**src/rtl/histo_pkg.sv**
```systemverilog
// histo_pkg: shared constants, FSM states and header packing for the histogram TX path.
package histo_pkg;

    localparam logic [7:0] HDR_SYNC = 8'hA5;
    localparam int HDR_SYNC_LSB = 24;
    localparam int HDR_CAM_LSB = 20;
    localparam int HDR_SEQ_LSB = 0;
    localparam int DEF_NUM_BINS = 1024;
    localparam int DEF_ADDR_W = 10;

    typedef enum logic [1:0] {ST_IDLE, ST_PREFETCH, ST_STREAM, ST_DRAIN} state_t;

    function automatic logic [31:0] make_hdr(input logic [3:0] cam, input logic [15:0] seq);
        logic [31:0] h;
        h = '0;
        h[HDR_SYNC_LSB +: 8] = HDR_SYNC;
        h[HDR_CAM_LSB +: 4] = cam;
        h[HDR_SEQ_LSB +: 16] = seq;
        return h;
    endfunction

endpackage

```
**src/rtl/histo_rr_arbiter.sv**
```systemverilog
// histo_rr_arbiter: combinational round-robin pick of the lowest request at or above ptr, wrapping.
module histo_rr_arbiter import histo_pkg::*; #(
    parameter int N = 2
) (
    input  logic [N-1:0] req,
    input  logic [3:0]   ptr,
    output logic [N-1:0] grant,
    output logic [3:0]   idx,
    output logic         valid
);

    always_comb begin
        grant = '0;
        idx = '0;
        valid = 1'b0;
        for (int i = 0; i < N; i++)
            if (!valid && req[i] && i >= int'(ptr)) begin
                grant[i] = 1'b1;
                idx = 4'(i);
                valid = 1'b1;
            end
        for (int i = 0; i < N; i++)
            if (!valid && req[i]) begin
                grant[i] = 1'b1;
                idx = 4'(i);
                valid = 1'b1;
            end
    end

endmodule

```
**src/rtl/histo_tx_scheduler.sv**
```systemverilog
// histo_tx_scheduler: frames one camera histogram (header, bins, checksum) into the
// serializer word input, arbitrating round-robin between cameras.
module histo_tx_scheduler import histo_pkg::*; #(
    parameter int NUM_CAM = 2,
    parameter int NUM_BINS = DEF_NUM_BINS,
    parameter int ADDR_W = DEF_ADDR_W,
    parameter int TIMEOUT_CYC = 1024
) (
    input  logic                    fast_clk_in,
    input  logic                    reset,
    input  logic [NUM_CAM-1:0]      frame_ready,
    output logic [NUM_CAM-1:0]      frame_ack,
    output logic [ADDR_W-1:0]       bin_addr,
    output logic [NUM_CAM-1:0]      bin_rd_en,
    input  logic [32*NUM_CAM-1:0]   bin_rdata,
    output logic [31:0]             ser_data,
    output logic                    ser_rst,
    input  logic                    ser_done,
    output logic                    busy,
    output logic [3:0]              active_cam,
    output logic                    err_timeout
);

    localparam int TW = $clog2(TIMEOUT_CYC + 1);

    state_t state;
    logic [NUM_CAM-1:0] gnt, arb_grant;
    logic [3:0] arb_idx, rr, rr_next;
    logic arb_valid, rd_pend, timed_out;
    logic [31:0] rdata, pref, csum, hdr;
    logic [15:0] frame_seq;
    logic [ADDR_W:0] widx;
    logic [TW-1:0] tcnt;

    histo_rr_arbiter #(.N(NUM_CAM)) u_arb (
        .req(frame_ready),
        .ptr(rr),
        .grant(arb_grant),
        .idx(arb_idx),
        .valid(arb_valid)
    );

    always_comb begin
        rdata = '0;
        for (int i = 0; i < NUM_CAM; i++)
            rdata = (active_cam == 4'(i)) ? bin_rdata[32*i +: 32] : rdata;
    end

    assign hdr = make_hdr(active_cam, frame_seq);
    assign rr_next = (int'(active_cam) + 1 >= NUM_CAM) ? 4'd0 : active_cam + 4'd1;
    assign timed_out = (state == ST_STREAM || state == ST_DRAIN) && int'(tcnt) == TIMEOUT_CYC;

    // widx walks header (0), bins (1..NUM_BINS), footer (NUM_BINS+1); bin k+1 is fetched as bin k launches
    always_ff @(posedge fast_clk_in) begin
        if (reset) begin
            state <= ST_IDLE;
            ser_rst <= 1'b1;
            ser_data <= '0;
            frame_ack <= '0;
            bin_rd_en <= '0;
            bin_addr <= '0;
            busy <= 1'b0;
            active_cam <= '0;
            err_timeout <= 1'b0;
            rr <= '0;
            frame_seq <= '0;
            gnt <= '0;
            rd_pend <= 1'b0;
            pref <= '0;
            csum <= '0;
            widx <= '0;
            tcnt <= '0;
        end else begin
            frame_ack <= '0;
            bin_rd_en <= '0;
            rd_pend <= |bin_rd_en;
            if (rd_pend)
                pref <= rdata;
            if (timed_out || (state == ST_DRAIN && ser_done)) begin
                ser_rst <= 1'b1;
                frame_ack <= gnt;
                rr <= rr_next;
                busy <= 1'b0;
                err_timeout <= err_timeout | timed_out;
                frame_seq <= timed_out ? frame_seq : frame_seq + 16'd1;
                state <= ST_IDLE;
            end else begin
                case (state)
                    ST_IDLE: if (arb_valid) begin
                        gnt <= arb_grant;
                        active_cam <= arb_idx;
                        busy <= 1'b1;
                        bin_addr <= '0;
                        bin_rd_en <= arb_grant;
                        tcnt <= '0;
                        state <= ST_PREFETCH;
                    end
                    ST_PREFETCH: if (rd_pend) begin
                        ser_rst <= 1'b0;
                        widx <= '0;
                        state <= ST_STREAM;
                    end
                    ST_STREAM: if (ser_done) begin
                        tcnt <= '0;
                        widx <= widx + 1'b1;
                        if (widx == '0) begin
                            ser_data <= hdr;
                            csum <= hdr;
                        end else if (int'(widx) <= NUM_BINS) begin
                            ser_data <= pref;
                            csum <= csum + pref;
                            if (int'(widx) < NUM_BINS) begin
                                bin_addr <= widx[ADDR_W-1:0];
                                bin_rd_en <= gnt;
                            end
                        end else begin
                            ser_data <= csum;
                            state <= ST_DRAIN;
                        end
                    end else
                        tcnt <= tcnt + 1'b1;
                    ST_DRAIN: tcnt <= tcnt + 1'b1;
                    default: state <= ST_IDLE;
                endcase
            end
        end
    end

endmodule

```
**config.mk**
```make
export PLATFORM = ihp-sg13g2
export DESIGN_NAME = histo_tx_scheduler
export DESIGN_NICKNAME = d
export VERILOG_FILES = /design/src/rtl/histo_pkg.sv /design/src/rtl/histo_rr_arbiter.sv /design/src/rtl/histo_tx_scheduler.sv
export SDC_FILE = /design/constraint.sdc
export NUM_CORES = 1
export LEC_CHECK = 0
export BUFFER_PORTS_ARGS = -buffer_cell sg13g2_buf_1
export CELL_PAD_IN_SITES_DETAIL_PLACEMENT = 1
export CELL_PAD_IN_SITES_GLOBAL_PLACEMENT = 1
export CORE_MARGIN = 24
export CORE_UTILIZATION = 40
export DETAILED_ROUTE_END_ITERATION = 8
export GPL_TIMING_DRIVEN = 0
export PLACE_DENSITY = 0.76
export RECOVER_POWER = 25
export SYNTH_ARGS = -nofsm -noshare
export SYNTH_HDL_FRONTEND = slang
export SYNTH_SLANG_ARGS = --single-unit
```
**constraint.sdc**
```tcl
create_clock -name fast_clk_in -period 2.8 [get_ports fast_clk_in]
set_input_delay 0.28 -clock fast_clk_in [delete_from_list [all_inputs] [get_ports fast_clk_in]]
set_output_delay 0.28 -clock fast_clk_in [all_outputs]
set_load 0.05 [all_outputs]
```
==> results of run 1 <==
## worst register-to-register path: stages (launching register included)
cell and delay [ns]:
dfrbpq_1 0.19, buf_8 0.08, buf_1 0.16, nand2_1 0.09, a221oi_1 0.16, or3_2 0.19, and4_2 0.22, o21ai_1 0.16
nand2_2 0.09, a221oi_1 0.09, buf_2 0.12, o21ai_1 0.19, nand4_1 0.13, buf_2 0.12, a221oi_1 0.18, nor2_2 0.10
mux2_1 0.14, a21oi_1 0.08
## state kept, by name, indices dropped and copies added, names as in the netlist, 2 cells and up
signal	count
ser_data	32
pref	32
bin_rd_en	2
frame_ack	2
csum	32
bin_addr	10
state	2
widx	11
frame_seq	16
gnt	2
tcnt	11
## worst max path at each step
stage,startpoint,end,depth (start not counted)
after floorplan,pref[0],csum[29],14
after global placement,pref[1],csum[29],13
after detailed placement,pref[3],csum[29],15
after CTS,pref[3],csum[29],15
after global routing,pref[2],csum[31],17
final,pref[2],csum[31],17
## layer usage
| layer | up-vias | global-route usage (%) | part of all wire, % |
|---|---|---|---|
| Metal5 | - | 0 | 0.063 |
| Metal2 | 4725 | 24.6 | 52 |
| Metal3 | 253 | 15.7 | 44 |
| Metal4 | 4 | 0.388 | 3.8 |
| Metal1 | 5244 | - | - |
## report_power, final
| group | internal (mW) | switching, mW | total, mW |
|---|---|---|---|
| combinational | 0.117 | 0.246 | 0.363 |
| sequential | 3.08 | 0.0115 | 3.09 |
| clock | 1.70 | 0.796 | 2.49 |
| total | 4.89 | 1.05 | 5.95 |
## kinds of logic after synthesis
kind of cell | after synthesis
buf+inv | 179
compound gates | 288
flops | 157
mux | 18
xor+xnor | 71
other cells | 2
simple gates | 609
## final cells by class
type                            count  share of cell area [%]
Inverter                           41                    1.02
Clock inverter                      3                  0.0723
Sequential cell                   157                    34.1
Multi-Input combinational cell    986                    41.1
Timing Repair Buffer              201                    6.49
Clock buffer                       49                    6.66
Tie cell                          160                    5.14
Buffer                            138                    5.48
## timing repair
action / CTS / global route
endpoints found under the setup margin: 0 / 5
setup buffers: 0 / 2
resized for setup: 0 / 1
## metrics by stage
stage,utilization (%),hold slack [ns],total power [mW],TNS [ns]
floorplan,-,0.265,3.34,0
global placement,45.0,0.281,3.44,0
detailed placement,46.3,0.283,3.47,0
CTS,49.7,0.113,5.97,0
global route,49.7,0.122,6.12,-0.0137
finish,49.7,0.140,5.95,0
## cells in the final DEF (no fill, tap or decap), types with 9 or more instances in the layout
| master | instances |
|---|---|
| nand2_1 | 153 |
| buf_2 | 13 |
| nand2b_1 | 42 |
| a22oi_1 | 23 |
| and2_1 | 19 |
| buf_8 | 45 |
| nand3_1 | 91 |
| tiehi | 157 |
| nor2b_1 | 13 |
| buf_1 | 311 |
| xor2_1 | 33 |
| or2_1 | 9 |
| mux2_1 | 17 |
| a221oi_1 | 32 |
| nand4_1 | 13 |
| nor3_1 | 32 |
| inv_1 | 42 |
| buf_16 | 16 |
| nor2_1 | 207 |
| dfrbpq_1 | 157 |
| a21o_1 | 18 |
| a21oi_1 | 91 |
| xnor2_1 | 38 |
| o21ai_1 | 123 |
==> results.md, run 1 <==
- Residual DRC count: 0
- Pleak: roughly 1400 nW
- Max stage delay cell, worst path: and4_2
- Metal3 WL: between 20,000 and 25,000 um
- Violated checks: fanout limit
- Worst-Margin Slew: approximately 0.35 ns
- Antenna violations before repair: 0
- Clk_skew: between 0.007 and 0.008 ns
- Hold Path Class: input pin to register
- Tot GR Track Use: about a tenth
- Worst slew margin: a little under nine tenths
- Max Freq: 381 MHz
- Finished Cell Area: about 23,000 um^2
- DP Worst Slack: 0.0826 ns
- R2R Path Start: pref[2]
- Die Y: around 260 um
- Worst path top cell family by delay: compound AO/OA/AOI/OAI gates
- Area Growth Syn to Fin: 22.4%
- Arr. time, crit path: ~2.9 ns
- CTS Buf Count: 49
- Syn avg cell area: between 10 and 15 um^2
- Layout fillers: ~3,300
- Die span in x: about 260 um
- Post-route ant nets: 0
- Yosys warns: 1
- Worst path cell trace: buf_8 > buf_1 > nand2_1 > a221oi_1 > or3_2 > and4_2 > o21ai_1 > nand2_2 > a221oi_1 > buf_2 > o21ai_1 > nand4_1 > buf_2 > a221oi_1 > nor2_2 > mux2_1 > a21oi_1
- Slew Viols, Final: 0
- Post-Syn Area: ~18,000 um^2
- Via density: 5.89
- Rows: 56
- Synthesized netlist cell count: between 1,000 and 1,500
- Metal2 WL: approximately 27,000 um
- N_taps: 0
- First-pass GRT wire length: between 70,000 and 80,000 um
- WP buf/inv: 4
- Outcome: finished, violations left
- Worst skew pair latency: approximately 0.38 ns
- Multiplexer share of the synthesized area: 1.78%
- Vias in the first global route: around 10,000
- Main combinational cell family by area after synthesis: simple AND/OR/NAND/NOR gates
- Post-DP HPWL: 42,000 um
- Top_reg_cell synth: dfrbpq_1
- R2R cell count: 17
- Final worst setup slack: roughly 0.18 ns
- FF+latch count, synth: 157
- Core area: 45,400 um^2
- Crit Path Category: register to register
- GPL Wtd Cong: between 0.5 and 0.6
- DR WL Metal4: 2000 um
- Critical R2R Capture: csum[31]
- Fin. Hold Viols: 0
- Reg area: approximately 7700 um^2
- Worst hold path depth: 3
- Initial Util: between 40% and 50%
- Post-Route WL: between 50,000 and 60,000 um
- Final period utilization: a little over nine tenths
- Crit path launch type: register
- I/O pins: ~120
- Hold path start: frame_ready[0]
- Clock Tree Buf Depth: 3
- Port buffer count: between 100 and 150
- Synth top area share: 41.7%
- Worst Path Required: 3.04 ns
- ANT cells: 0
- Yosys top cell by area: dfrbpq_1
- DRT Pass-1 Iters: 7
- CTS Root Cell: buf_8
- Clk sink count: 157
- Multi-input gate area: roughly 9300 um^2
- CP Max Fanout: 8
- Via Count: 10,200
- CP endpoint kind: register
- Sequential area share after synthesis: a little over two fifths
- Pins over their fanout limit: 1
- Layout cell share with drive strength beyond 1: 5.13%
- Final net count: about 1,800
- Fin crit period: 2.62 ns
- Dpl cells: 1,681
- Htree depth: 5
- XOR/XNOR share of the synthesized area: ~5.6%
- Cell variety after synth: between 40 and 50
- Routed WL per cell: between 30 and 40 um
- CTS tree: done
- GRT overflow: 0
- CTS clock-pin slew for the worst setup and hold paths: approximately 0.02 ns
- Top post-synthesis cells by area: dfrbpq_1 42%, nor2_1 8.1%, o21ai_1 6.0%, nand2_1 6.0%, a21oi_1 4.5%
- Maximum VDD drop: ~4.5 mV
- Compound-Gate Fraction of Synth Area: 15.7%
- R2r setup slk: roughly 0.18 ns
- WHS Endpoint: bin_rd_en[0]
- Cell Pwr Density: around 260 nW/um^2
- Most used cell, CP: a221oi_1
- Die ar.: between 60,000 and 70,000 um^2
- Placed cell area: between 20,000 and 25,000 um^2
- Largest net degree at the start of global routing: 17
- Max Cap Viol: 0
- Count leader, synth: nor2_1
- Hold_buf cts: 0
- Simple-Gate Fraction of Synth Area: between 20% and 30%
- List of most frequent post-synthesis cells: 207 x nor2_1, 157 x dfrbpq_1, 153 x nand2_1, 123 x o21ai_1, 113 x buf_1
- Final Non-Filler Cells: approximately 1,700
- Final setup viols: 0
- Max incr delay on CP: between 0.2 and 0.25 ns
- Iter 0 DRT Violations: 576
(Power assumes the default switching activity.)
==> run 2: changes to the inputs <==
CORE_ASPECT_RATIO = 0.9   (was not set)
==> run 2 against run 1 <==
Effect of this change:
- via count is 1.3% higher
- largest power group unchanged
- clock power hardly changed
- critical path depth unchanged
- final cell count about the same
- register-to-register slack lost 0.05 ns
- cell area about the same
- first-iteration DRC count is 0.35% higher
- the run still ends with fanout limit unresolved
- highest routed layer is now Metal4
==> results.md, run 2 (synthesis gave the netlist of run 1 again) <==
- Via Count: 10,400 (+1.3%)
- R2R Path Start: pref[3]
- Clk sink count: 157 (unchanged)
- Residual DRC count: 0 (unchanged)
- CTS Root Cell: buf_8
- First-pass GRT wire length: 79,800 um (+2.9%)
- Total power draw: 5.96 mW (+0.26%)
- Comb pwr share: 6.1% (about the same)
- Via density: 5.97 (+1.2%)
- Fin crit period: 2.67 ns (+0.0465 ns)
- Rows: 53 (-5.4%)
- Area Growth Syn to Fin: 22.5% (about the same)
- Largest net degree at the start of global routing: 17 (unchanged)
- Antenna violations before repair: 0 (unchanged)
- Die span in x: 274 um (+4.4%)
- Layout cell share with drive strength beyond 1: 5.18% (+0.055 points)
- Final net count: 1,804 (+0.055%)
- Max Freq: 375 MHz (-1.7%)
- Htree depth: 5 (unchanged)
- DRT Pass-1 Iters: 5 (-2)
- Routed WL per cell: 30.5 um (+1.2%)
- Worst Path Required: 3.04 ns (about the same)
- Fin. Hold Viols: 0 (unchanged)
- CTS Buf Count: 49 (unchanged)
- Crit path launch type: register
- GPL Wtd Cong: 0.523 (+0.19%)
- Die Y: 252 um (-4.2%)
- CTS clock-pin slew for the worst setup and hold paths: 0.03 ns (about the same)
- Multi-input gate area: 9280 um^2 (about the same)
- Worst skew pair latency: 0.38 ns (about the same)
- Commonest non-fill, non-tap cells in the layout: 312 x buf_1, 207 x nor2_1, 157 x dfrbpq_1, 157 x tiehi, 153 x nand2_1
- Max Cap Viol: 0 (unchanged)
- Reg area: 7690 um^2 (unchanged)
- Die ar.: 69,100 um^2 (about the same)
- Layout fillers: 3,304 (-0.63%)
- GRT overflow: 0 (unchanged)
- CP endpoint kind: register
- Post-route ant nets: 0 (unchanged)
- I/O pins: 122 (unchanged)
- Iter 0 DRT Violations: 578 (+0.35%)
- Crit path from: pref[3]
- Worst-Margin Slew: 0.396 ns (+0.0489 ns)
- Pleak: 1340 nW (-0.54%)
- Final setup viols: 0 (unchanged)
- Initial Util: 40.7% (+0.11 points)
- Commonest non-fill, non-tap cell in the layout: buf_1
- Switching power: 1.07 mW (+1.5%)
- Post-Route WL: 52,900 um (+1.3%)
- CP Max Fanout: 8 (unchanged)
- Violated checks: fanout limit
- CTS tree: done
- Worst slew margin: 84.2% (-2.0 points)
- Tot GR Track Use: 10.1% (+0.16 points)
- Final worst setup slack: 0.132 ns (-0.0465 ns)
- Fin Setup TNS: 0 ns (unchanged)
- Core area: 45,300 um^2 (-0.28%)
- Hold Path Class: input pin to register
- Hold path start: frame_ready[0]
- Cell Pwr Density: 264 nW/um^2 (+0.21%)
- Slew Viols, Final: 0 (unchanged)
- Clock Tree Buf Depth: 3 (unchanged)
- Maximum VDD drop: 5.17 mV (+15%)
- Pins over their fanout limit: 1 (unchanged)
- Post-DP HPWL: 42,000 um (about the same)
- Clock power share: 42.1% (+0.2 points)
- Arr. time, crit path: 2.91 ns (+0.05 ns)
- Port buffer count: 117 (unchanged)
- ANT cells: 0 (unchanged)
- Vias in the first global route: 10,600 (+2.3%)
- Hold_buf cts: 0 (unchanged)
- Top flop regs: csum (32), pref (32), ser_data (32)
- Sequential Power Share: 51.8% (-0.2 points)
- DP Worst Slack: 0.136 ns (+0.0538 ns)
- Clk_skew: 0.0146 ns (+0.00744 ns)
- Final period utilization: 95.3% (+1.7 points)
- Pint: 4.89 mW (about the same)
- Outcome: finished, violations left
- N_taps: 0 (unchanged)
- Switch share: 17.9% (+0.21 points)
- Crit Path Category: register to register
[run 2: cell count changes in the layout (fill, tap and decap cells not counted)]
cell | previous run | this run
buf_1 | 311 | 312
nor2b_1 | 13 | 12
nor2b_2 | 0 | 1
[run 2: worst max-delay path, stage by stage, from the launching register on]
cell	delay, ns
dfrbpq_1	0.17
buf_4	0.09
buf_1	0.19
nand2_1	0.09
a221oi_1	0.19
or3_2	0.18
and4_2	0.22
o21ai_1	0.17
nand2_2	0.09
a221oi_1	0.09
buf_2	0.11
o21ai_1	0.18
nand4_1	0.14
buf_2	0.12
a21oi_2	0.09
o21ai_1	0.13
and4_1	0.14
nor4_2	0.13
[run 2: per-layer routing]
layer   routed length [um]  track usage [%]  up-vias  share of wire, %
Metal4                1760            0.158        0               3.3
Metal1                   -                -     5233                 -
Metal5                   0                0        -                 0
Metal3               23800             16.3      267                45
Metal2               27400             25.0     4858                52
[run 2: per-stage QoR]
step	utilization [%]	hold WS, ns	instance area, um^2	std cells
2_1_floorplan	-	0.265	19600	1482
3_3_place_gp	45.1	0.283	20400	1599
3_5_place_dp	46.4	0.286	21000	1681
4_1_cts	49.8	0.105	22600	1733
5_1_grt	49.9	0.107	22600	1736
6_report	49.9	0.126	22600	1736
[run 2: final timing paths]
| kind | end | slack [ns] | cells past startpoint |
|---|---|---|---|
| hold reg to reg | busy | 0.29 | 2 |
| setup reg to reg | csum[29] | 0.13 | 17 |
| setup / recovery | csum[29] | 0.13 | 17 |
| hold / removal | gnt[0] | 0.13 | 3 |
[run 2: layout make-up]
class,instances,share of cell area (%)
clock inverters,3,0.0723
plain buffers,138,5.48
multi-input cells,986,41.1
clock buffers,49,6.66
repair buffers,202,6.51
tie cells,160,5.14
inverters,41,1.02
flip-flops and latches,157,34.1
[run 2: power groups by stage]
| stage | logic (mW) | registers (mW) | clock network [mW] |
|---|---|---|---|
| 3_5_place_dp | 0.356 | 3.12 | 0 |
| 3_3_place_gp | 0.323 | 3.12 | 0 |
| 5_1_grt | 0.405 | 3.09 | 2.63 |
| 2_1_floorplan | 0.216 | 3.12 | 0 |
| 6_report | 0.364 | 3.09 | 2.51 |
| 4_1_cts | 0.359 | 3.09 | 2.52 |
[run 2: timing repair]
| action | 4_1_cts | 5_1_grt |
|---|---|---|
| gates resized for setup | 0 | 2 |
| setup buffers | 0 | 3 |
| setup endpoints to repair | 0 | 11 |
==> run 3: changes to the inputs <==
CORE_UTILIZATION = 47   (was 40)
PLACE_DENSITY = 0.87   (was 0.76)
RECOVER_POWER = not set   (was 25)
==> run 3 against run 2 <==
Effect of this change:
- the run still ends with fanout limit unresolved
- clock-buffer cell count unchanged
- global-route usage rose by 1.7 points
- utilization is 8.5 points higher
- clock power is essentially flat
- routed wire length up 0.37%
- sequential power about the same
- die area down 12%
==> results.md, run 3 (synthesis gave the netlist of run 1 again) <==
- Outcome: finished, violations left
- Violated checks: fanout limit
- Slew Viols, Final: 0 (unchanged)
- Fin Setup TNS: 0 ns (unchanged)
- Maximum VDD drop: 8.35 mV (+61%)
- Max incr delay on CP: 0.22 ns (about the same)
- First-pass GRT wire length: 80,700 um (+1.1%)
- CTS clock-pin slew for the worst setup and hold paths: 0.03 ns (about the same)
- Die ar.: 60,600 um^2 (-12%)
- Worst skew pair latency: 0.37 ns (about the same)
- Worst slew margin: 85.4% (+1.2 points)
- Port buffer count: 117 (unchanged)
- Max stage delay cell, worst path: and4_2
- Crit Path Category: register to register
- Clk_skew: 0.00675 ns (-0.00781 ns)
- Total power draw: 5.96 mW (about the same)
- CTS tree: done
- Final net count: 1,802 (-0.11%)
- Initial Util: 47.7% (+7.0 points)
- I/O pins: 122 (unchanged)
- DP Worst Slack: 0.119 ns (-0.0170 ns)
- CP Max Fanout: 8 (unchanged)
- Clk sink count: 157 (unchanged)
- Final setup viols: 0 (unchanged)
- Most used cell, CP: o21ai_1
- Clock Tree Buf Depth: 3 (unchanged)
- Iter 0 DRT Violations: 706 (+22%)
- Arr. time, crit path: 2.87 ns (-0.04 ns)
- Final worst setup slack: 0.151 ns (+0.0194 ns)
- Post-route ant nets: 0 (unchanged)
- Fin crit period: 2.65 ns (-0.0194 ns)
- Htree depth: 5 (unchanged)
- Pins over their fanout limit: 1 (unchanged)
- Routed WL per cell: 30.6 um (+0.49%)
- Fin. Hold Viols: 0 (unchanged)
- Pleak: 917 nW (-32%)
- Commonest non-fill, non-tap cell in the layout: buf_1
- Cell Pwr Density: 264 nW/um^2 (about the same)
- Via density: 6.02 (+0.94%)
- Max Freq: 378 MHz (+0.73%)
- Worst Path Required: 3.02 ns (-0.02 ns)
- GPL Wtd Cong: 0.530 (+1.4%)
- Core area: 38,700 um^2 (-15%)
- CTS Buf Count: 49 (unchanged)
- Tot GR Track Use: 11.8% (+1.7 points)
- N_taps: 0 (unchanged)
- Via Count: 10,400 (+0.82%)
- Post-DP HPWL: 41,400 um (-1.5%)
- GRT overflow: 0 (unchanged)
- Layout cell share with drive strength beyond 1: 5.19% (+0.0060 points)
- Hold Path Class: input pin to register
- ANT cells: 0 (unchanged)
- Commonest non-fill, non-tap cells in the layout: 310 x buf_1, 207 x nor2_1, 157 x dfrbpq_1, 157 x tiehi, 153 x nand2_1
- Antenna violations before repair: 0 (unchanged)
- Rows: 49 (-7.5%)
- Crit path launch type: register
- Worst-Margin Slew: 0.365 ns (-0.0304 ns)
- Die Y: 236 um (-6.3%)
- Final period utilization: 94.6% (-0.69 points)
- Worst path cell trace: buf_8 > buf_1 > nand2_1 > a221oi_1 > or3_2 > and4_2 > o21ai_1 > nand2_2 > a221oi_1 > buf_2 > o21ai_1 > nand4_1 > a21oi_2 > o21ai_1 > and4_1 > nor4_2
- Top flop regs: csum (32), pref (32), ser_data (32)
- Residual DRC count: 0 (unchanged)
- Post-Route WL: 53,100 um (+0.37%)
- RSZ-0062 raised after global routing: no
- CTS Root Cell: buf_8
- Area Growth Syn to Fin: 22.4% (about the same)
- Max Cap Viol: 0 (unchanged)
- Die span in x: 257 um (-6.4%)
- Hold_buf cts: 0 (unchanged)
- Largest net degree at the start of global routing: 17 (unchanged)
- Vias in the first global route: 10,700 (+0.44%)
- CP endpoint kind: register
- DRT Pass-1 Iters: 4 (-1)
## run 3: through the flow
stage | hold WS [ns] | std cells | util (%) | cell area [um^2]
3_3_place_gp | 0.280 | 1599 | 52.9 | 20400
4_1_cts | 0.0967 | 1733 | 58.3 | 22600
5_1_grt | 0.108 | 1734 | 58.4 | 22600
2_1_floorplan | 0.265 | 1482 | - | 19600
3_5_place_dp | 0.288 | 1681 | 54.4 | 21000
6_report | 0.134 | 1734 | 58.4 | 22600
## run 3: timing repair
action | in CTS | in global routing
endpoints found under the hold margin | 0 | 0
resized for setup | 0 | 3
setup buffers | 0 | 1
setup endpoints to repair | 0 | 6
## run 3: final timing paths
path	startpoint	slack, ns	to	cells after the start
max reg2reg	csum[2]	0.15	csum[29]	16
max	csum[2]	0.15	csum[29]	16
min	frame_ready[0]	0.13	bin_rd_en[0]	3
min reg2reg	bin_addr[4]	0.29	bin_addr[4]	2
## run 3: final cells by class
type | count | area (um^2)
fillers | 2832 | 16100
multi-input cells | 986 | 9280
flip-flops and latches | 157 | 7690
clock buffers | 49 | 1500
repair buffers | 200 | 1460
plain buffers | 138 | 1240
tie cells | 160 | 1160
inverters | 41 | 230
clock inverters | 3 | 16.3
## run 3: worst max-delay path: cells and delay by family, from the launching register on
family / cells / cell delay, ns
AND/OR/NAND/NOR: 7 / 1.07
buffers and inverters: 3 / 0.34
AO/OA/AOI/OAI: 6 / 0.90
flip-flops: 1 / 0.18
## run 3: routing by layer
| layer | global-route usage (%) | wire, um | up-vias |
|---|---|---|---|
| Metal1 | - | - | 5237 |
| Metal2 | 29.8 | 27700 | 4866 |
| Metal3 | 17.9 | 22500 | 334 |
| Metal4 | 0.718 | 2800 | 6 |
| Metal5 | 0 | 70 | - |
## run 3: where the power goes
group / internal, mW / total, mW / switching (mW)
Sequential: 3.08 / 3.09 / 0.0120
Clock: 1.70 / 2.50 / 0.805
Combinational: 0.117 / 0.368 / 0.250
